===== config.mk =====
export PLATFORM = ihp-sg13g2
export DESIGN_NAME = alu_issue_flat
export DESIGN_NICKNAME = d
export VERILOG_FILES = /design/src/rtl/alu_pkg.sv /design/src/rtl/alu_issue_if.sv /design/src/rtl/operand_fwd.sv /design/src/rtl/alu_issue.sv /design/src/flat_wrapper.sv
export SDC_FILE = /design/constraint.sdc
export NUM_CORES = 1
export LEC_CHECK = 0
export BUFFER_PORTS_ARGS = -buffer_cell sg13g2_buf_2
export CORE_ASPECT_RATIO = 1.75
export CORE_MARGIN = 24
export CORE_UTILIZATION = 40
export DETAILED_ROUTE_END_ITERATION = 8
export PLACE_DENSITY = 0.66
export SLEW_MARGIN = 20
export SYNTH_ARGS = -nofsm -noshare
export SYNTH_HDL_FRONTEND = slang
export SYNTH_SLANG_ARGS = --single-unit

===== constraint.sdc =====
create_clock -name clk -period 3.2 [get_ports clk]
set_input_delay 0.32 -clock clk [delete_from_list [all_inputs] [get_ports clk]]
set_output_delay 0.32 -clock clk [all_outputs]
set_load 0.01 [all_outputs]

===== src/rtl/alu_pkg.sv =====
// alu_pkg: shared ALU opcodes, default widths and flag layout
package alu_pkg;
   localparam int DEF_DATA_W = 16;
   localparam int DEF_REG_AW = 4;
   typedef enum logic [2:0] {
      ADD    = 3'b000,
      PADDSB = 3'b001,
      SUB    = 3'b010,
      AND    = 3'b011,
      NOR    = 3'b100,
      SLL    = 3'b101,
      SRL    = 3'b110,
      SRA    = 3'b111
   } alu_op_e;
   localparam int FLAG_ZR  = 0;
   localparam int FLAG_OV  = 1;
   localparam int FLAG_NEG = 2;
   typedef struct packed {
      logic neg;
      logic ov;
      logic zr;
   } alu_flags_t;
endpackage


===== src/rtl/alu_issue_if.sv =====
// alu_issue_if: issue-to-ALU valid/ready operand bus
interface alu_issue_if import alu_pkg::*; #(
   parameter int DATA_W = DEF_DATA_W,
   parameter int REG_AW = DEF_REG_AW
);
   logic              valid;
   logic              ready;
   logic [2:0]        aluop;
   logic [DATA_W-1:0] src0;
   logic [DATA_W-1:0] src1;
   logic [REG_AW-1:0] rd;
   logic              we;
   logic              is_load;
   modport master(output valid, aluop, src0, src1, rd, we, is_load, input ready);
   modport slave(input valid, aluop, src0, src1, rd, we, is_load, output ready);
endinterface


===== src/rtl/operand_fwd.sv =====
// operand_fwd: dependency match and mem/wb/stored select for one source operand
// ALU_ISSUE_FORWARD_EN enables the mem bypass leg.
module operand_fwd #(
   parameter int DATA_W = 16,
   parameter int REG_AW = 4
) (
   input  logic [REG_AW-1:0] idx,
   input  logic              chk,
   input  logic [DATA_W-1:0] stored,
   input  logic              mem_we,
   input  logic [REG_AW-1:0] mem_rd,
   input  logic              mem_is_load,
   input  logic [DATA_W-1:0] mem_result,
   input  logic              wb_we,
   input  logic [REG_AW-1:0] wb_rd,
   input  logic [DATA_W-1:0] wb_data,
   output logic              mem_hit,
   output logic              wb_hit,
   output logic [DATA_W-1:0] value
);
   logic live;
   assign live    = chk && idx != '0;
   assign mem_hit = live && mem_we && idx == mem_rd;
   assign wb_hit  = live && wb_we && idx == wb_rd;
`ifdef ALU_ISSUE_FORWARD_EN
   assign value = (mem_hit && !mem_is_load) ? mem_result : wb_hit ? wb_data : stored;
`else
   logic unused_mem;
   assign unused_mem = mem_is_load ^ (^mem_result);
   assign value = wb_hit ? wb_data : stored;
`endif
endmodule


===== src/rtl/alu_issue.sv =====
// alu_issue: single-entry issue register feeding the ALU with bypass, load-use stall and flush
// Define ALU_ISSUE_FORWARD_EN for the combinational mem bypass; otherwise mem matches stall.
module alu_issue import alu_pkg::*; #(
   parameter int DATA_W = DEF_DATA_W,
   parameter int REG_AW = DEF_REG_AW
) (
   input  logic              clk,
   input  logic              rst_n,
   input  logic              id_valid,
   output logic              id_ready,
   input  logic [2:0]        id_aluop,
   input  logic [REG_AW-1:0] id_rs,
   input  logic [REG_AW-1:0] id_rt,
   input  logic [DATA_W-1:0] id_rs_data,
   input  logic [DATA_W-1:0] id_rt_data,
   input  logic [DATA_W-1:0] id_imm,
   input  logic              id_use_imm,
   input  logic [REG_AW-1:0] id_rd,
   input  logic              id_we,
   input  logic              id_is_load,
   input  logic              flush,
   alu_issue_if.master       ex,
   input  logic              mem_we,
   input  logic [REG_AW-1:0] mem_rd,
   input  logic              mem_is_load,
   input  logic [DATA_W-1:0] mem_result,
   input  logic              wb_we,
   input  logic [REG_AW-1:0] wb_rd,
   input  logic [DATA_W-1:0] wb_data
);
   logic              held, we_q, ld_q, ui_q;
   logic [2:0]        op_q;
   logic [REG_AW-1:0] rs_q, rt_q, rd_q;
   logic [DATA_W-1:0] op0, op1, src0, src1, cap0, cap1;
   logic              mh0, mh1, wh0, wh1, hazard, accept, consume;

   operand_fwd #(.DATA_W(DATA_W), .REG_AW(REG_AW)) u_fwd0 (
      .idx(rs_q), .chk(1'b1), .stored(op0),
      .mem_we(mem_we), .mem_rd(mem_rd), .mem_is_load(mem_is_load), .mem_result(mem_result),
      .wb_we(wb_we), .wb_rd(wb_rd), .wb_data(wb_data),
      .mem_hit(mh0), .wb_hit(wh0), .value(src0)
   );

   operand_fwd #(.DATA_W(DATA_W), .REG_AW(REG_AW)) u_fwd1 (
      .idx(rt_q), .chk(!ui_q), .stored(op1),
      .mem_we(mem_we), .mem_rd(mem_rd), .mem_is_load(mem_is_load), .mem_result(mem_result),
      .wb_we(wb_we), .wb_rd(wb_rd), .wb_data(wb_data),
      .mem_hit(mh1), .wb_hit(wh1), .value(src1)
   );

`ifdef ALU_ISSUE_FORWARD_EN
   assign hazard = held && mem_is_load && (mh0 || mh1);
`else
   assign hazard = held && (mh0 || mh1);
`endif

   assign ex.valid   = held && !hazard;
   assign consume    = ex.valid && ex.ready;
   assign id_ready   = !held || consume;
   assign accept     = id_valid && id_ready;
   assign ex.aluop   = op_q;
   assign ex.src0    = src0;
   assign ex.src1    = src1;
   assign ex.rd      = rd_q;
   assign ex.we      = we_q;
   assign ex.is_load = ld_q;

   // capture through the wb port so a same-cycle writeback is not lost
   assign cap0 = (wb_we && id_rs != '0 && id_rs == wb_rd) ? wb_data : id_rs_data;
   assign cap1 = id_use_imm ? id_imm : (wb_we && id_rt != '0 && id_rt == wb_rd) ? wb_data : id_rt_data;

   always_ff @(posedge clk or negedge rst_n) begin
      if (!rst_n) begin
         held <= 1'b0;
         op_q <= '0;
         rs_q <= '0;
         rt_q <= '0;
         rd_q <= '0;
         we_q <= 1'b0;
         ld_q <= 1'b0;
         ui_q <= 1'b0;
         op0  <= '0;
         op1  <= '0;
      end else if (flush) begin
         held <= 1'b0;
      end else if (accept) begin
         held <= 1'b1;
         op_q <= id_aluop;
         rs_q <= id_rs;
         rt_q <= id_rt;
         rd_q <= id_rd;
         we_q <= id_we;
         ld_q <= id_is_load;
         ui_q <= id_use_imm;
         op0  <= cap0;
         op1  <= cap1;
      end else if (consume) begin
         held <= 1'b0;
      end else if (held) begin
         op0 <= wh0 ? wb_data : op0;
         op1 <= wh1 ? wb_data : op1;
      end
   end
endmodule

===== src/flat_wrapper.sv =====
// flat-port wrapper written by rule: the top's interface ports become plain ports
module alu_issue_flat import alu_pkg::*;
#(
   parameter int DATA_W = DEF_DATA_W,
   parameter int REG_AW = DEF_REG_AW
)
  (clk, rst_n, id_valid, id_ready, id_aluop, id_rs, id_rt, id_rs_data, id_rt_data, id_imm, id_use_imm, id_rd, id_we, id_is_load, flush, mem_we, mem_rd, mem_is_load, mem_result, wb_we, wb_rd, wb_data, ex_valid, ex_aluop, ex_src0, ex_src1, ex_rd, ex_we, ex_is_load, ex_ready);
  alu_issue_if #(.DATA_W(DATA_W), .REG_AW(REG_AW)) ex_i ();
  input  logic clk;
  input  logic rst_n;
  input  logic id_valid;
  output logic id_ready;
  input  logic [2:0] id_aluop;
  input  logic [REG_AW-1:0] id_rs;
  input  logic [REG_AW-1:0] id_rt;
  input  logic [DATA_W-1:0] id_rs_data;
  input  logic [DATA_W-1:0] id_rt_data;
  input  logic [DATA_W-1:0] id_imm;
  input  logic id_use_imm;
  input  logic [REG_AW-1:0] id_rd;
  input  logic id_we;
  input  logic id_is_load;
  input  logic flush;
  input  logic mem_we;
  input  logic [REG_AW-1:0] mem_rd;
  input  logic mem_is_load;
  input  logic [DATA_W-1:0] mem_result;
  input  logic wb_we;
  input  logic [REG_AW-1:0] wb_rd;
  input  logic [DATA_W-1:0] wb_data;
  output wire logic [$bits(ex_i.valid)-1:0] ex_valid;
  output wire logic [$bits(ex_i.aluop)-1:0] ex_aluop;
  output wire logic [$bits(ex_i.src0)-1:0] ex_src0;
  output wire logic [$bits(ex_i.src1)-1:0] ex_src1;
  output wire logic [$bits(ex_i.rd)-1:0] ex_rd;
  output wire logic [$bits(ex_i.we)-1:0] ex_we;
  output wire logic [$bits(ex_i.is_load)-1:0] ex_is_load;
  input wire logic [$bits(ex_i.ready)-1:0] ex_ready;
  assign ex_valid = ex_i.valid;
  assign ex_aluop = ex_i.aluop;
  assign ex_src0 = ex_i.src0;
  assign ex_src1 = ex_i.src1;
  assign ex_rd = ex_i.rd;
  assign ex_we = ex_i.we;
  assign ex_is_load = ex_i.is_load;
  assign ex_i.ready = ex_ready;
  alu_issue #(.DATA_W(DATA_W), .REG_AW(REG_AW)) u_core (.clk(clk), .rst_n(rst_n), .id_valid(id_valid), .id_ready(id_ready), .id_aluop(id_aluop), .id_rs(id_rs), .id_rt(id_rt), .id_rs_data(id_rs_data), .id_rt_data(id_rt_data), .id_imm(id_imm), .id_use_imm(id_use_imm), .id_rd(id_rd), .id_we(id_we), .id_is_load(id_is_load), .flush(flush), .ex(ex_i), .mem_we(mem_we), .mem_rd(mem_rd), .mem_is_load(mem_is_load), .mem_result(mem_result), .wb_we(wb_we), .wb_rd(wb_rd), .wb_data(wb_data));
endmodule

Yosys cells after proc, flatten, opt, wreduce, memory -nomap -nowiden:

Index checks and enable logic that the tools add are counted.
Widths: inputs -> output; s select.

* register bits after elaboration: 51
* latch bits: 0
* memory bits (writable): 0
* bits in read-only memories: 0
* bits of input ports: 114
* output and inout port bits: 43
* logic and storage cells: 62
* memories kept: 0

* add/sub/neg operators: 0
* $mul: 0
* div/mod/pow operators: 0
* order comparisons: 0
* equality and inequality tests: 7
* shift-type cells: 0
* mux-type cells: 14
* bitwise gates (word level): 1
* reductions and logical operators: 30

Operator list (count)
* $mux 16: 11
* $eq 4x4->1: 6
* $logic_and 1x1->1: 17
* $reduce_bool 4->1: 4
* $logic_not 1->1: 3
* $mux 1: 3
* $reduce_and 3->1: 1
* $reduce_bool 3->1: 1
* $logic_or 1x1->1: 2
* $ne 2x1->1 const B: 1
* $reduce_and 2->1: 1
* $reduce_bool 2->1: 1
* $not 1->1: 1

Depth between registers and ports, before layout:

Gate-level depths: netlist (run 1).

* word-level depth: 13
* gate-level depth with buffers: 9
* depth with buffers taken out: 6

By module:

From an unflattened synthesis (run 1), not the netlist that was laid out.

* cell total of the unflattened synthesis: 356
* area total of the unflattened synthesis: 6397.5 um^2

By module, submodules not included
* alu_issue: instances 1, cells each 290, area an instance 5363.3 um^2, sequential area each 2498.4 um^2
* operand_fwd: instances 2, cells each 33, area an instance 517.1 um^2, sequential area each 0.0 um^2

Worst setup path before layout (run 1):

Ideal clock, no wire load.

* kind: input -> output
* start: input wb_rd[0]
* end: output ex_src0[10]
* arrival: 1098 ps
* required time: 2880 ps
* path slack: 1782 ps
* cell stages on the path: 7
* buffers on the path: 3
* cell sequence: buf_2 -> xnor2_1 -> nand4_1 -> a21oi_1 -> buf_2 -> buf_8 -> mux2_1

* word-level cells in the longest chain between the ends: 3

RTL lines
* start, declared: RTL line flat_wrapper.sv:29 `input logic [REG_AW-1:0] wb_rd;`
* $eq 4x4->1: RTL line operand_fwd.sv:24 `assign wb_hit = live && wb_we && idx == wb_rd;`
* $logic_and 1x1->1: RTL line operand_fwd.sv:24
* $mux 16
* end, declared: RTL line flat_wrapper.sv:33 `output wire logic [$bits(ex_i.src0)-1:0] ex_src0;`

No other way between the ends.

Final worst setup path (run 1):

* start: register u_core.rt_q[1]
* end: output ex_src1[4]

* word-level cells in the longest chain between the ends: 5
* elaborated cells between the ends (all ways): 6
* classes of those cells: eq/ne (1); mux (1); reduce/logical (4)

RTL lines
* start, declared: RTL line alu_issue.sv:33 `logic [REG_AW-1:0] rs_q, rt_q, rd_q;`
* start signal, assigned: RTL line alu_issue.sv:90 `rt_q <= id_rt;`
* $reduce_bool 4->1: RTL line operand_fwd.sv:22 `assign live = chk && idx != '0;`
* $logic_and 1x1->1: RTL line operand_fwd.sv:22
* $logic_and 1x1->1: RTL line operand_fwd.sv:24
* $logic_and 1x1->1 (*): RTL line operand_fwd.sv:24
* $mux 16 (*)
* end, declared: RTL line flat_wrapper.sv:34 `output wire logic [$bits(ex_i.src1)-1:0] ex_src1;`

Mark *: on every way between the ends. The rest lies on a longest branch, timed or not.

==> run summary, run 1 <==
The run finished with clean final reports. Summing the areas of all and, or, nand and nor instances in the mapped netlist gives 22.03% of the synthesized area. The number of pins exceeding their max-slew limit in the final report came out at 0.

The cell family contributing the most delay on the critical path is simple AND/OR/NAND/NOR gates. The max-capacitance violation count is 0. Of the total synthesized cell area, the portion taken by XOR and XNOR cells is 4.368%.

Measured against its own limit, the worst slew margin works out to 84.76%. The length of the first detailed-routing pass in iterations is 4. The residual DRC count came out at 0.

The CTS tree is done. The number of antenna violations at the first check in global routing is 0. In the final layout, flip-flops and latches occupy 0.002498 mm². The library cell appearing most often on the critical path is sg13g2_buf_1.

Routability-driven placement finished with a final weighted congestion of between 0.5 and 0.6. The clock insertion delay at the later pin of the skew report came out at 0.18 ns. The slew at the pin closest to its max-slew limit came out at ~0.38 ns. The fraction of final layout cells sized beyond drive strength 1 came out at 26.47%. The row count is 44. The clock input transition at the sequential cells of the worst setup and hold paths is roughly 0.030 ns. The number of antenna diodes is 0. The startpoint identified for the worst register-to-register timing path is u_core.rt_q[1]$_DFFE_PN0P_. The number of hold buffers added after CTS came out at 0.

After layout, the worst path uses 63.27% of the clock period. The critical-path cell with the highest stage delay is sg13g2_nand3_1. After synthesis, the largest family of logic cells by area is simple AND/OR/NAND/NOR gates. The synthesized flop and latch total came out at 51. The number of hold violations in the final report came to 0. The standby leakage power came out at 0.5590 µW.

Using the TritonRoute via totals, the vias-per-cell ratio works out to 6.111. The CTS H-tree depth came out at 3. The synthesized-area fraction occupied by ao, oa, aoi and oai cells came out at 10.45%. The non-filler instance count after layout came out at just under 600. Counting instances, the worst hold path has a depth of 1. The largest voltage drop on the vdd net came out at approximately 2.1 mV.

The effective utilization at floorplan came out at 41.01%. After detailed placement, the design holds a cell count of 564. Setup repair after global routing left no endpoint under its margin. The total routing usage reported by global routing is ~7.6%.

The number of cells traversed by the worst register-to-register path came out at 10. The synthesis warning total is 1. The summed instance area of the synthesized netlist is about 0.0066 mm². The register area share after synthesis is 37.59%. The clock root buffer is sg13g2_buf_8. The Metal2 routed wirelength after detailed routing came out at 10170 µm.

The die height is 218.5 µm. After layout, the worst setup slack is ~1.2 ns. The number of design-rule violations left by the first detailed-router iteration came out at 218. The number of tap cells inserted is 0. The area used by multi-input combinational logic is 0.003393 mm². In this run the horizontal extent of the chip is ~150 µm. The total Metal3 wirelength after detailed routing came out at 6803 µm. The endpoint arrival time on the critical path is 1.70 ns. The number of global-route vias before repair came to 3487.

The maximum fanout count along the critical path is 8. The total congestion overflow after global routing came out at 0. The worst setup path is of the flip-flop to output port kind.

The number of port buffers is ~140. The total area inside the core boundary comes to 0.01621 mm². TritonCTS created 9 clock buffers. The number of buffers inserted by post-CTS setup repair is 0.

The critical register-to-register path endpoint is u_core.op0[10]$_DFFE_PN0P_. The number of buffers and inverters on the critical path is 3. The critical path goes through xor2_1 -> nor3_1 -> nand3_1 -> buf_1 -> buf_1 -> o21ai_1 -> buf_2. Relative to the synthesized area, the layout overhead comes to 18.89%. The pin count of the biggest net entering global routing is 9. The clock arrives with about 0.0036 ns of skew. The floorplan die area is approximately 0.032 mm². The data required time of the worst path came out at between 2 and 3 ns. The number of max-fanout violations in the final report is 0. For this design the ratio of total power to cell area is 237.0 mW/mm². The routed via count is ~3500. In this run the remaining antenna-violating nets after routing total 0. The count of endpoints failing setup in the final report is 0. After filler insertion, the fill cell instance count of the layout stands at between 900 and 1000. The number of distinct library cells after synthesis came out at 29. The wire length of the first global-routing pass is 26170 µm. The synthesized netlist net count came out at 529. The final critical-path required period came out at slightly above 2 ns.

The number of sinks handled by clock tree synthesis came out at 51. The synthesized area divided by synthesized cell count is 16.01 µm². The number of primary I/O pins is between 150 and 200. The synthesized netlist cell count is 415. After detailed routing, the average wire length per cell comes to 30.91 µm.

The fraction of synthesized area in multiplexers came out at roughly 14%. The type of element launching the critical path is a flip-flop. The worst reg-to-reg setup slack is 1.30 ns.

The path with the worst hold slack has its endpoint at u_core.ex.aluop[2]$_DFFE_PN0P_. The clock passes through at most 2 buffers. The post-DP HPWL is 15140 µm. The setup TNS came out at 0 ns.

The number of nets in the layout came out at 689. The endpoint class of the critical path is an output port. The post-cts sizing count came out at 0. The routed design uses 882 µm of Metal4 wire. The critical hold path startpoint is u_core.ex.aluop[2]$_DFFE_PN0P_. The top achievable clock speed came out at 493.9 MHz. The worst min-delay path class is flip-flop to flip-flop. At the placement stage, the worst setup path has a slack of about 1.2 ns. The largest stage delay on the critical path came out at 0.37 ns.

The sum of routed wire length over all layers is 17870 µm.
==> cell type report <==
class                      count  area share [%]
clock inverter                 5          0.3444
sequential                    51           31.62
timing repair buffer         183           20.00
inverter                      35           2.411
clock buffer                   9           2.687
multi-input combinational    295           42.94
==> per-stage QoR <==
stage                     hold WS (ns)  power, µW  cell area, µm²  util (%)
after detailed placement        0.3100       1499            7662     47.28
after CTS                       0.3164       1885            7902     48.76
after floorplan                 0.3111       1313            6646         -
after global routing            0.3123       1957            7902     48.76
final                           0.3152       1873            7902     48.76
after global placement          0.3077       1486            7662     47.28
==> where the power goes <==
group | total (µW) | switching (µW) | internal [µW]
clock | 384 | 171 | 212
combinational | 440 | 215 | 225
sequential | 1050 | 49.9 | 999
==> synthesized netlist by cell type <==
cell | instances | area (µm²)
sg13g2_nand4_1 | 4 | 43.55
sg13g2_xor2_1 | 10 | 145.2
sg13g2_o21ai_1 | 19 | 172.4
sg13g2_nand2b_1 | 1 | 9.072
sg13g2_and3_1 | 1 | 12.70
sg13g2_nor4_2 | 2 | 43.55
sg13g2_buf_4 | 8 | 116.1
sg13g2_a221oi_1 | 30 | 435.5
sg13g2_and2_1 | 4 | 36.29
sg13g2_xnor2_1 | 10 | 145.2
sg13g2_inv_1 | 35 | 190.5
sg13g2_a21oi_2 | 2 | 29.03
sg13g2_buf_8 | 6 | 141.5
sg13g2_or3_1 | 3 | 38.10
sg13g2_dfrbpq_1 | 51 | 2498
sg13g2_mux2_1 | 52 | 943.5
sg13g2_or2_1 | 17 | 154.2
sg13g2_and4_1 | 1 | 14.52
sg13g2_nor3_2 | 1 | 16.33
sg13g2_nand2_1 | 53 | 384.7
sg13g2_a21oi_1 | 4 | 36.29
sg13g2_buf_16 | 4 | 181.4
sg13g2_nor2_1 | 3 | 21.77
sg13g2_nand3_1 | 19 | 172.4
sg13g2_nor2b_1 | 20 | 181.4
sg13g2_buf_2 | 5 | 45.36
sg13g2_a22oi_1 | 2 | 21.70
sg13g2_nor3_1 | 37 | 335.7
sg13g2_buf_1 | 11 | 79.83
==> kinds of logic (layout without fill, tap and decap cells) <==
group | Yosys count | in the layout
simple gates | 166 | 166
buf+inv | 69 | 232
compound gates | 57 | 57
mux | 52 | 52
flops | 51 | 51
xor+xnor | 20 | 20
==> layout by cell type, fill, tap and decap left out, types with 2 or more instances in the layout <==
cell	count
sg13g2_a21oi_1	4
sg13g2_a21oi_2	2
sg13g2_a221oi_1	30
sg13g2_a22oi_1	2
sg13g2_and2_1	4
sg13g2_buf_1	44
sg13g2_buf_2	139
sg13g2_buf_8	9
sg13g2_dfrbpq_1	51
sg13g2_inv_1	40
sg13g2_mux2_1	52
sg13g2_nand2_1	53
sg13g2_nand3_1	19
sg13g2_nand4_1	4
sg13g2_nor2_1	3
sg13g2_nor2b_1	20
sg13g2_nor3_1	37
sg13g2_nor4_2	2
sg13g2_o21ai_1	19
sg13g2_or2_1	17
sg13g2_or3_1	3
sg13g2_xnor2_1	10
sg13g2_xor2_1	10
==> registers in the layout (all words and copies together) (netlist names) <==
register / count
u_core.op0: 16
u_core.op1: 16
u_core.ex.rd: 4
u_core.rs_q: 4
u_core.rt_q: 4
u_core.ex.aluop: 3
u_core.ex.is_load: 1
u_core.ex.we: 1
u_core.held: 1
u_core.ui_q: 1
==> worst max path at each step <==
stage,startpoint,end,slack (ns),depth (start not counted)
finish,u_core.rt_q[1]$_DFFE_PN0P_,ex_src1[4],1.18,7
CTS,u_core.rt_q[1]$_DFFE_PN0P_,ex_src1[4],1.18,7
floorplan,wb_rd[0],ex_src0[10],1.78,7
global placement,wb_rd[1],ex_src1[4],1.18,8
detailed placement,wb_rd[1],ex_src1[4],1.20,8
global route,u_core.rt_q[1]$_DFFE_PN0P_,ex_src1[4],1.03,7
==> routing by layer <==
layer	GRT usage, %	vias to the layer above	share of wire (%)
Metal5	0	-	0.045
Metal2	21.42	1617	57
Metal3	10.02	109	38
Metal4	0.4453	2	4.9
Metal1	-	1804	-
Power figures use the tool's default switching activity.
==> run 2, diff against run 1 <==
--- a/config.mk
+++ b/config.mk
@@ -5,12 +5,12 @@
 export SDC_FILE = /design/constraint.sdc
 export NUM_CORES = 1
 export LEC_CHECK = 0
+export ABC_AREA = 1
 export BUFFER_PORTS_ARGS = -buffer_cell sg13g2_buf_2
 export CORE_ASPECT_RATIO = 1.75
 export CORE_MARGIN = 24
 export CORE_UTILIZATION = 40
 export DETAILED_ROUTE_END_ITERATION = 8
-export PLACE_DENSITY = 0.66
 export SLEW_MARGIN = 20
 export SYNTH_ARGS = -nofsm -noshare
 export SYNTH_HDL_FRONTEND = slang
==> constraint.sdc (replaced) <==
create_clock -name clk -period 1.9 [get_ports clk]
set_input_delay 0.19 -clock clk [delete_from_list [all_inputs] [get_ports clk]]
set_output_delay 0.19 -clock clk [all_outputs]
set_load 0.01 [all_outputs]
==> run 2 against run 1 <==
Compared with the run above:
- sequential power increased by 70%
- clock skew increased by 0.00064 ns
- combinational power increased by 100%
- area after synthesis increased by 13%
- critical endpoint is now ex_src0[11]
- largest power group unchanged
- highest routed layer is now Metal4
==> run summary, run 2 <==
The length of the first detailed-routing pass in iterations was 4 (unchanged). The sum of routed wire length over all layers was 20810 µm (+16%). The clock insertion delay at the later pin of the skew report is 0.18 ns (about the same).

The switching share of power is 26.07% (+2.8 points). The wire length of the first global-routing pass is 31560 µm (+21%). The clock root buffer is sg13g2_buf_8. The number of global-route vias before repair is 4619 (+32%). The register area share after synthesis came out at 33.17% (-4.4 points). The CTS H-tree depth came out at 3 (unchanged). The post-placement cell area is 0.008778 mm² (+15%).

The pin count of the biggest net entering global routing came out at 9 (unchanged). The clock power share is 19.1% (-1.4 points). The worst clock skew on the final layout came out at 0.004291 ns (+0.0006428 ns).

The critical path in this run is classified as flip-flop to output port. The switching power of the nets is 855.5 µW (+96%). The endpoint class of the critical path is an output port.

The area share of the leading cell type in the synthesized netlist came out at 33.17% (-4.4 points). The synthesized flop and latch total came out at 51 (unchanged). The post-DP HPWL is 17990 µm (+19%). The fraction of power consumed by combinational cells was 26.8% (+3.3 points). TritonCTS built the clock tree. The number of sinks handled by clock tree synthesis is 51 (unchanged). The effective utilization at floorplan was 40.89% (-0.12 points). The maximum fanout count along the critical path is 8 (unchanged). The library cell appearing most often on the critical path is sg13g2_buf_1. The number of antenna diodes came out at 0 (unchanged). The number of primary I/O pins was 157 (unchanged). The slew at the pin closest to its max-slew limit is 0.3291 ns (-0.05296 ns).

The share of total power in sequential cells came out at 54.1% (-1.9 points). Among all cell types in the netlist, the one instantiated most often is sg13g2_nand2_1. The most used flip-flop cell after synthesis is sg13g2_dfrbpq_1. The internal portion of total power came out at 2426 µW (+69%). The post-cts sizing count is 0 (unchanged). The number of hold violations in the final report came out at 0 (unchanged). The weighted congestion at the end of routability-driven global placement came out at 0.5683 (-1.3%). The setup TNS came to 0 ns (unchanged). The summed instance area of the synthesized netlist came to 0.007532 mm² (+13%). In the layout the commonest cells are sg13g2_nand2_1, sg13g2_buf_2, sg13g2_nand3_1. The number of buffers inserted by post-CTS setup repair is 0 (unchanged). In the final layout, the registers with the most flip-flops are u_core.op0 (16), u_core.op1 (16). The critical-path cell with the highest stage delay is sg13g2_a221oi_1. The floorplan die area came out at 0.03482 mm² (+9.6%). The data required time of the worst path came to 1.71 ns (-1.17 ns). The number of hold buffers added after CTS is 0 (unchanged). The max-capacitance violation count is 0 (unchanged). The final routed wire length divided by cell count is 25.50 µm (-18%).

The antenna violation net count after detailed routing came to 0 (unchanged). The routed via count is 4588 (+30%). The number of port buffers came out at 139 (unchanged). The largest voltage drop on the vdd net came out at 6.057 mV (+190%). The flow ran to the end, and the final reports show no timing, DRC or antenna violations. The number of nets in the layout came out at 927 (+35%). sg13g2_dfrbpq_1 takes more of the synthesized area than any other cell. The ratio of total power to cell area was 363.9 mW/mm² (+54%). The number of antenna violations at the first check in global routing is 0 (unchanged). The total congestion overflow after global routing came to 0 (unchanged). The total routing usage reported by global routing is 8.146% (+0.54 points). After synthesis, the cell types taking the most area are sg13g2_dfrbpq_1, sg13g2_nand2_1, sg13g2_nand3_1. The most frequent standard cell in the layout excluding fill and tap cells is sg13g2_nand2_1. The row count is 47 (+6.8%). The CTS buffer count came out at 9 (unchanged). The number of tap cells inserted was 0 (unchanged).

Setup repair after global routing left no endpoint under its margin. Ranked by instance count, the synthesized netlist is headed by sg13g2_nand2_1, sg13g2_nand3_1, sg13g2_nand2_2. Based on the critical path, the design can be clocked at up to 575.0 MHz. The synthesized netlist net count came out at 747 (+41%). The number of max-fanout violations in the final report is 0 (unchanged). The synthesis warning total is 1 (unchanged). The number of distinct library cells after synthesis is 24 (-17%). The layout overhead on the synthesized area came out at 19.73%.

STA classifies the critical path startpoint as a flip-flop. The final standard cell area without fillers is 0.009018 mm² (+14%). The count of endpoints failing setup in the final report came to 0 (unchanged). The signal on the critical path passes through nor2_1 -> a221oi_1 -> buf_1 -> buf_1 -> nand3_1 -> nand2_2 -> buf_2. The synthesized area divided by synthesized cell count is 11.90 µm² (-26%). The tightest min-delay check is of the input port to flip-flop type.

The standby leakage power came out at 0.6202 µW (+11%). The number of design-rule violations left by the first detailed-router iteration came out at 234 (+7.3%). The residual DRC count is 0 (unchanged). The final critical-path required period came out at 1.739 ns.

The clock input transition at the sequential cells of the worst setup and hold paths came out at 0.03 ns (about the same). The largest stage delay on the critical path is 0.30 ns (-0.07 ns). The endpoint arrival time on the critical path is 1.55 ns (-0.15 ns).

The x dimension of the die came out at 151.7 µm (+4.3%). The clock tree buffer depth came out at 2 (unchanged). The ratio of routed vias to standard cells is 5.623 (-8.0%).

The die height came to 229.5 µm (+5.0%). The fraction of final layout cells sized beyond drive strength 1 came to 26.96% (+0.49 points). The post-route fraction of the period consumed by the critical path is roughly 92%. The number of pins exceeding their max-slew limit in the final report was 0 (unchanged). The core region area came out at 0.01842 mm² (+14%). The synthesized netlist cell count is 633 (+53%). The worst relative slew slack was 86.88% (+2.1 points).
-- run 2: cell types whose count changed after synthesis, moves of 29 or more --
cell             delta
sg13g2_mux2_1      -52
sg13g2_nand3_1     +61
sg13g2_o21ai_1     +31
sg13g2_nand2_1    +191
sg13g2_a221oi_1    -29
sg13g2_nor3_1      -33
sg13g2_nand2_2     +64
-- run 2: kinds of logic after synthesis --
kind of cell	after synthesis	share of synthesized area (%)
compound gates	57	6.962
xor+xnor	19	3.662
buf+inv	97	11.32
flops	51	33.17
simple gates	409	44.88
-- run 2: power groups by stage --
stage               combinational [µW]  clock [µW]  sequential, µW
finish                             878         627            1780
global route                       981         679            1790
CTS                                888         642            1780
detailed placement                 884           0            1790
global placement                   866           0            1780
floorplan                          542           0            1780
-- run 2: area by class of cell --
cell class                      instances  area (µm²)
Sequential cell                        51        2498
Inverter                               56       317.5
Timing Repair Buffer                  210        1782
Fill cell                            1200        9402
Clock buffer                            9       212.3
Clock inverter                          5       27.22
Multi-Input combinational cell        485        4180
-- run 2: path summary, 6_finish.rpt --
path / startpoint / endpoint / slack (ns) / cells past startpoint
max: u_core.rs_q[0]$_DFFE_PN0P_ / ex_src0[11] / 0.16 / 7
min: id_rd[3] / u_core.ex.rd[3]$_DFFE_PN0P_ / 0.18 / 3
max reg2reg: u_core.rs_q[0]$_DFFE_PN0P_ / u_core.rt_q[0]$_DFFE_PN0P_ / 0.27 / 15
min reg2reg: u_core.op1[11]$_DFFE_PN0P_ / u_core.op1[11]$_DFFE_PN0P_ / 0.29 / 2
max in group asynchronous: rst_n / u_core.op1[11]$_DFFE_PN0P_ / 1.08 / 3
min in group asynchronous: rst_n / u_core.ex.we$_DFFE_PN0P_ / 0.25 / 1
-- run 2: through the flow --
| stage | hold WS, ns | worst slack (ns) | util (%) | cells | total power [µW] |
|---|---|---|---|---|---|
| floorplan | 0.2706 | 0.5894 | - | 633 | 2317 |
| global placement | 0.2827 | 0.3318 | 47.66 | 802 | 2650 |
| detailed placement | 0.2840 | 0.2933 | 47.66 | 802 | 2672 |
| CTS | 0.1614 | 0.1208 | 48.96 | 816 | 3308 |
| global route | 0.1656 | 0.002557 | 48.96 | 816 | 3453 |
| finish | 0.1787 | 0.1609 | 48.96 | 816 | 3282 |
-- run 2: worst max-delay path: cells and delay by family, from the launching register on --
family	cells	cell delay [ns]
and+or+nand+nor	3	0.31
DFF	1	0.25
buffers and inverters	3	0.52
AOI/OAI and AO/OA	1	0.30
-- run 2: metal layers --
metal	vias to the layer above	track usage [%]	routed length [µm]
Metal2	2078	21.57	10850
Metal1	2379	-	-
Metal5	-	0	0
Metal3	131	12.19	8946
Metal4	0	0.05316	1008
==> run 3, diff against run 2 <==
--- a/config.mk
+++ b/config.mk
@@ -11,7 +11,6 @@
 export CORE_MARGIN = 24
 export CORE_UTILIZATION = 40
 export DETAILED_ROUTE_END_ITERATION = 8
-export SLEW_MARGIN = 20
 export SYNTH_ARGS = -nofsm -noshare
 export SYNTH_HDL_FRONTEND = slang
 export SYNTH_SLANG_ARGS = --single-unit
==> constraint.sdc (replaced) <==
create_clock -name clk -period 1.9 [get_ports clk]
set_input_delay 0.38 -clock clk [delete_from_list [all_inputs] [get_ports clk]]
set_output_delay 0.38 -clock clk [all_outputs]
set_load 0.01 [all_outputs]
==> run 3 against run 2 <==
Compared with the run above:
- first-iteration DRC count is 6.8% higher
- die area unchanged
- combinational power up 3.2%
- via count up 1.6%
- count of clock-buffer cells in the layout is the same
- largest cell class unchanged
- routed wire length is 1.7% higher
- largest power group unchanged
- clock skew about the same
- final area rose by 1.9%
- global-route usage about the same
- critical path depth up 1
- utilization grew 0.93 points
==> run summary, run 3 (same netlist as run 2, synthesis figures left out) <==
The flow ran to the end, and the final reports show no timing, DRC or antenna violations. The data required time of the worst path came out at 1.52 ns (-0.19 ns). The fraction of final layout cells sized beyond drive strength 1 is 29.06% (+2.1 points). The length of the first detailed-routing pass in iterations is 5 (+1). The top achievable clock speed came out at 552.2 MHz (-4.0%). The total power is 3318 µW (+1.1%). The number of port buffers came to 139 (unchanged). The sum of routed wire length over all layers is 21160 µm (+1.7%). The final critical-path required period is 1.811 ns (+0.07186 ns).

The die height came out at 229.5 µm (unchanged). The x dimension of the die came out at 151.7 µm (unchanged). The post-route fraction of the period consumed by the critical path came out at 95.31% (+3.8 points).

The number of filler instances in the final layout came out at 1197 (-0.25%). Setup repair after global routing could not meet its margin everywhere. The sum of buffers and inverters on the critical path came out at 4 (+1).

The weighted congestion at the end of routability-driven global placement came out at 0.5820 (+2.4%). The share of total power in sequential cells is 53.6% (-0.5 points). The maximum fanout count along the critical path was 8 (unchanged). The number of pins exceeding their max-slew limit in the final report was 0 (unchanged). The number of max-fanout violations in the final report came out at 0 (unchanged). In the final layout, the registers with the most flip-flops are u_core.op0 (16), u_core.op1 (16). The count of endpoints failing setup in the final report came out at 0 (unchanged).

The largest voltage drop on the vdd net is 10.29 mV (+70%). The final standard cell area without fillers came out at 0.009188 mm² (+1.9%). The clock input transition at the sequential cells of the worst setup and hold paths is 0.03 ns (about the same). Traced cell by cell, the critical path runs through buf_2 -> xor2_1 -> nor3_2 -> nand4_1 -> buf_4 -> buf_2 -> o21ai_1 -> buf_2.

The startpoint identified for the worst register-to-register timing path is u_core.rt_q[1]$_DFFE_PN0P_. The number of hold buffers added after CTS is 0 (unchanged). On the critical path, the stage with the largest delay is an instance of sg13g2_o21ai_1.

STA classifies the critical path startpoint as an input port. The clock insertion delay at the later pin of the skew report came out at 0.18 ns (about the same). The endpoint class of the critical path is an output port. The worst reg-to-reg setup slack was 0.28 ns (about the same). The hold slack is 0.2946 ns (+0.1159 ns).

The hold path depth came out at 2 (-1). The number of hold violations in the final report is 0 (unchanged). The path class of the tightest hold or removal check is flip-flop to flip-flop. The total routing usage reported by global routing was 8.149% (about the same). The wire length of the first global-routing pass came out at 31300 µm (-0.82%). The fraction of power consumed by combinational cells came out at 27.3% (+0.5 points).

The switching power of the nets was 874.3 µW (+2.2%). The antenna violation net count after detailed routing came out at 0 (unchanged). The number of tap cells inserted is 0 (unchanged).

The worst hold path begins at u_core.op1[3]$_DFFE_PN0P_. The number of design-rule violations left by the first detailed-router iteration came out at 250 (+6.8%). The floorplan die area came out at 0.03482 mm² (unchanged). The final routed wire length divided by cell count is 25.62 µm (+0.46%). The ratio of total power to cell area came out at 361.1 mW/mm² (-0.77%). The ratio of routed vias to standard cells is 5.645 (+0.40%).

The number of antenna violations at the first check in global routing came out at 0 (unchanged). The layout overhead on the synthesized area is 21.99%. Clock tree synthesis selected as its root buffer the cell sg13g2_buf_8. The residual DRC count is 0 (unchanged). The number of global-route vias before repair is 4483 (-2.9%). The row count is 47 (unchanged). Leaving out fill and tap cells, the most frequent cells in the layout are sg13g2_nand2_1, sg13g2_buf_2, sg13g2_nand3_1.

The Metal2 routed wirelength after detailed routing is 11170 µm (+2.9%). The CTS H-tree depth is 3 (unchanged). The worst clock skew on the final layout is 0.004674 ns (+0.0003828 ns). The total Metal3 wirelength after detailed routing is 9111 µm (+1.8%). The pin count of the biggest net entering global routing came to 9 (unchanged).

The number of antenna diodes came out at 0 (unchanged). The number of sinks handled by clock tree synthesis is 51 (unchanged). TritonCTS built the clock tree.

The switching share of power came to 26.35% (+0.28 points). The routed via count came out at 4663 (+1.6%). The number of primary I/O pins is 157 (unchanged). The worst setup path is of the input port to output port kind. The standby leakage power came out at 0.6109 µW (-1.5%).

The largest stage delay on the critical path came out at 0.20 ns (-0.10 ns). The slew at the pin closest to its max-slew limit is 0.2717 ns (-0.05737 ns). The post-DP HPWL came out at 18120 µm (+0.74%). In this run the critical register-to-register path is captured at u_core.op1[2]$_DFFE_PN0P_.

The wire length on Metal4 came out at 876 µm (-13%). The internal portion of total power is 2443 µW (+0.73%). The core region area came to 0.01842 mm² (unchanged). Routed signal wires occupy layers up through Metal4. The effective utilization at floorplan is 40.89% (unchanged).

The worst slack after detailed placement is 0.01628 ns (-0.2770 ns). The number of nets in the layout came out at 937 (+1.1%). The most frequent standard cell in the layout excluding fill and tap cells is sg13g2_nand2_1.

The post-placement cell area is 0.008845 mm² (+0.76%). The clock power share is 19.1% (about the same). The max-capacitance violation count is 0 (unchanged). The library cell appearing most often on the critical path is sg13g2_buf_2. The core occupancy in the finished layout is 49.88% (+0.93 points). The clock tree buffer depth is 2 (unchanged). The worst relative slew slack is 89.16% (+2.3 points). The number of cells traversed by the worst register-to-register path came to 15 (unchanged). For hold timing, the worst endpoint is u_core.op1[3]$_DFFE_PN0P_.

The endpoint arrival time on the critical path came out at 1.43 ns (-0.12 ns). The total congestion overflow after global routing came to 0 (unchanged). The cell family contributing the most delay on the critical path is buffers and inverters.

The least setup slack across all paths after layout came out at 0.08906 ns (-0.07186 ns). The CTS buffer count is 9 (unchanged).
-- run 3: cell count changes in the layout (fill, tap and decap cells not counted) --
cell	before	now
sg13g2_buf_8	9	11
sg13g2_nor3_2	0	1
sg13g2_nor3_1	4	3
sg13g2_buf_1	68	59
sg13g2_buf_4	0	5
sg13g2_buf_2	142	154
-- run 3: worst min-delay path: cells and delay by family, from the launching register on --
| family | cells | cell delay [ns] |
|---|---|---|
| DFF | 1 | 0.17 |
| and+or+nand+nor | 2 | 0.09 |
-- run 3: final cells by class --
cell class                 instances  area [µm²]  share of cell area [%]
multi-input combinational        485        4188                   45.58
timing repair buffer             220        1945                   21.17
clock inverter                     5       27.22                  0.2962
inverter                          56       317.5                   3.456
clock buffer                       9       212.3                   2.310
sequential                        51        2498                   27.19
-- run 3: per-stage QoR --
step	setup TNS, ns	instances
global placement	0	804
CTS	0	818
floorplan	0	633
finish	0	826
detailed placement	0	804
global route	-0.03771	826
-- run 3: worst max-delay path by stage --
| stage | start | end | slack (ns) | cells past startpoint |
|---|---|---|---|---|
| after floorplan | wb_rd[2] | ex_src0[10] | 0.33 | 8 |
| after global placement | wb_rd[2] | ex_src0[12] | 0.09 | 10 |
| after detailed placement | wb_rd[0] | ex_src1[4] | 0.02 | 8 |
| after CTS | wb_rd[0] | ex_src1[4] | 0.007 | 8 |
| after global routing | wb_rd[0] | ex_src1[12] | -0.02 | 8 |
| final | wb_rd[0] | ex_src1[12] | 0.09 | 8 |
-- run 3: metal layers --
metal   track usage, %  vias up
Metal5               0        -
Metal4          0.1994        0
Metal3           11.90      120
Metal2           21.82     2138
Metal1               -     2405
-- run 3: repair_timing --
action	in CTS	in global routing
gates resized for setup	0	10
setup endpoints to repair	0	25
setup buffers	0	8
-- run 3: power by group through the flow --
stage	sequential, µW	combinational (µW)	clock [µW]
floorplan	1780	542	0
global placement	1790	873	0
detailed placement	1790	892	0
CTS	1780	897	646
global route	1790	1000	687
finish	1780	906	634
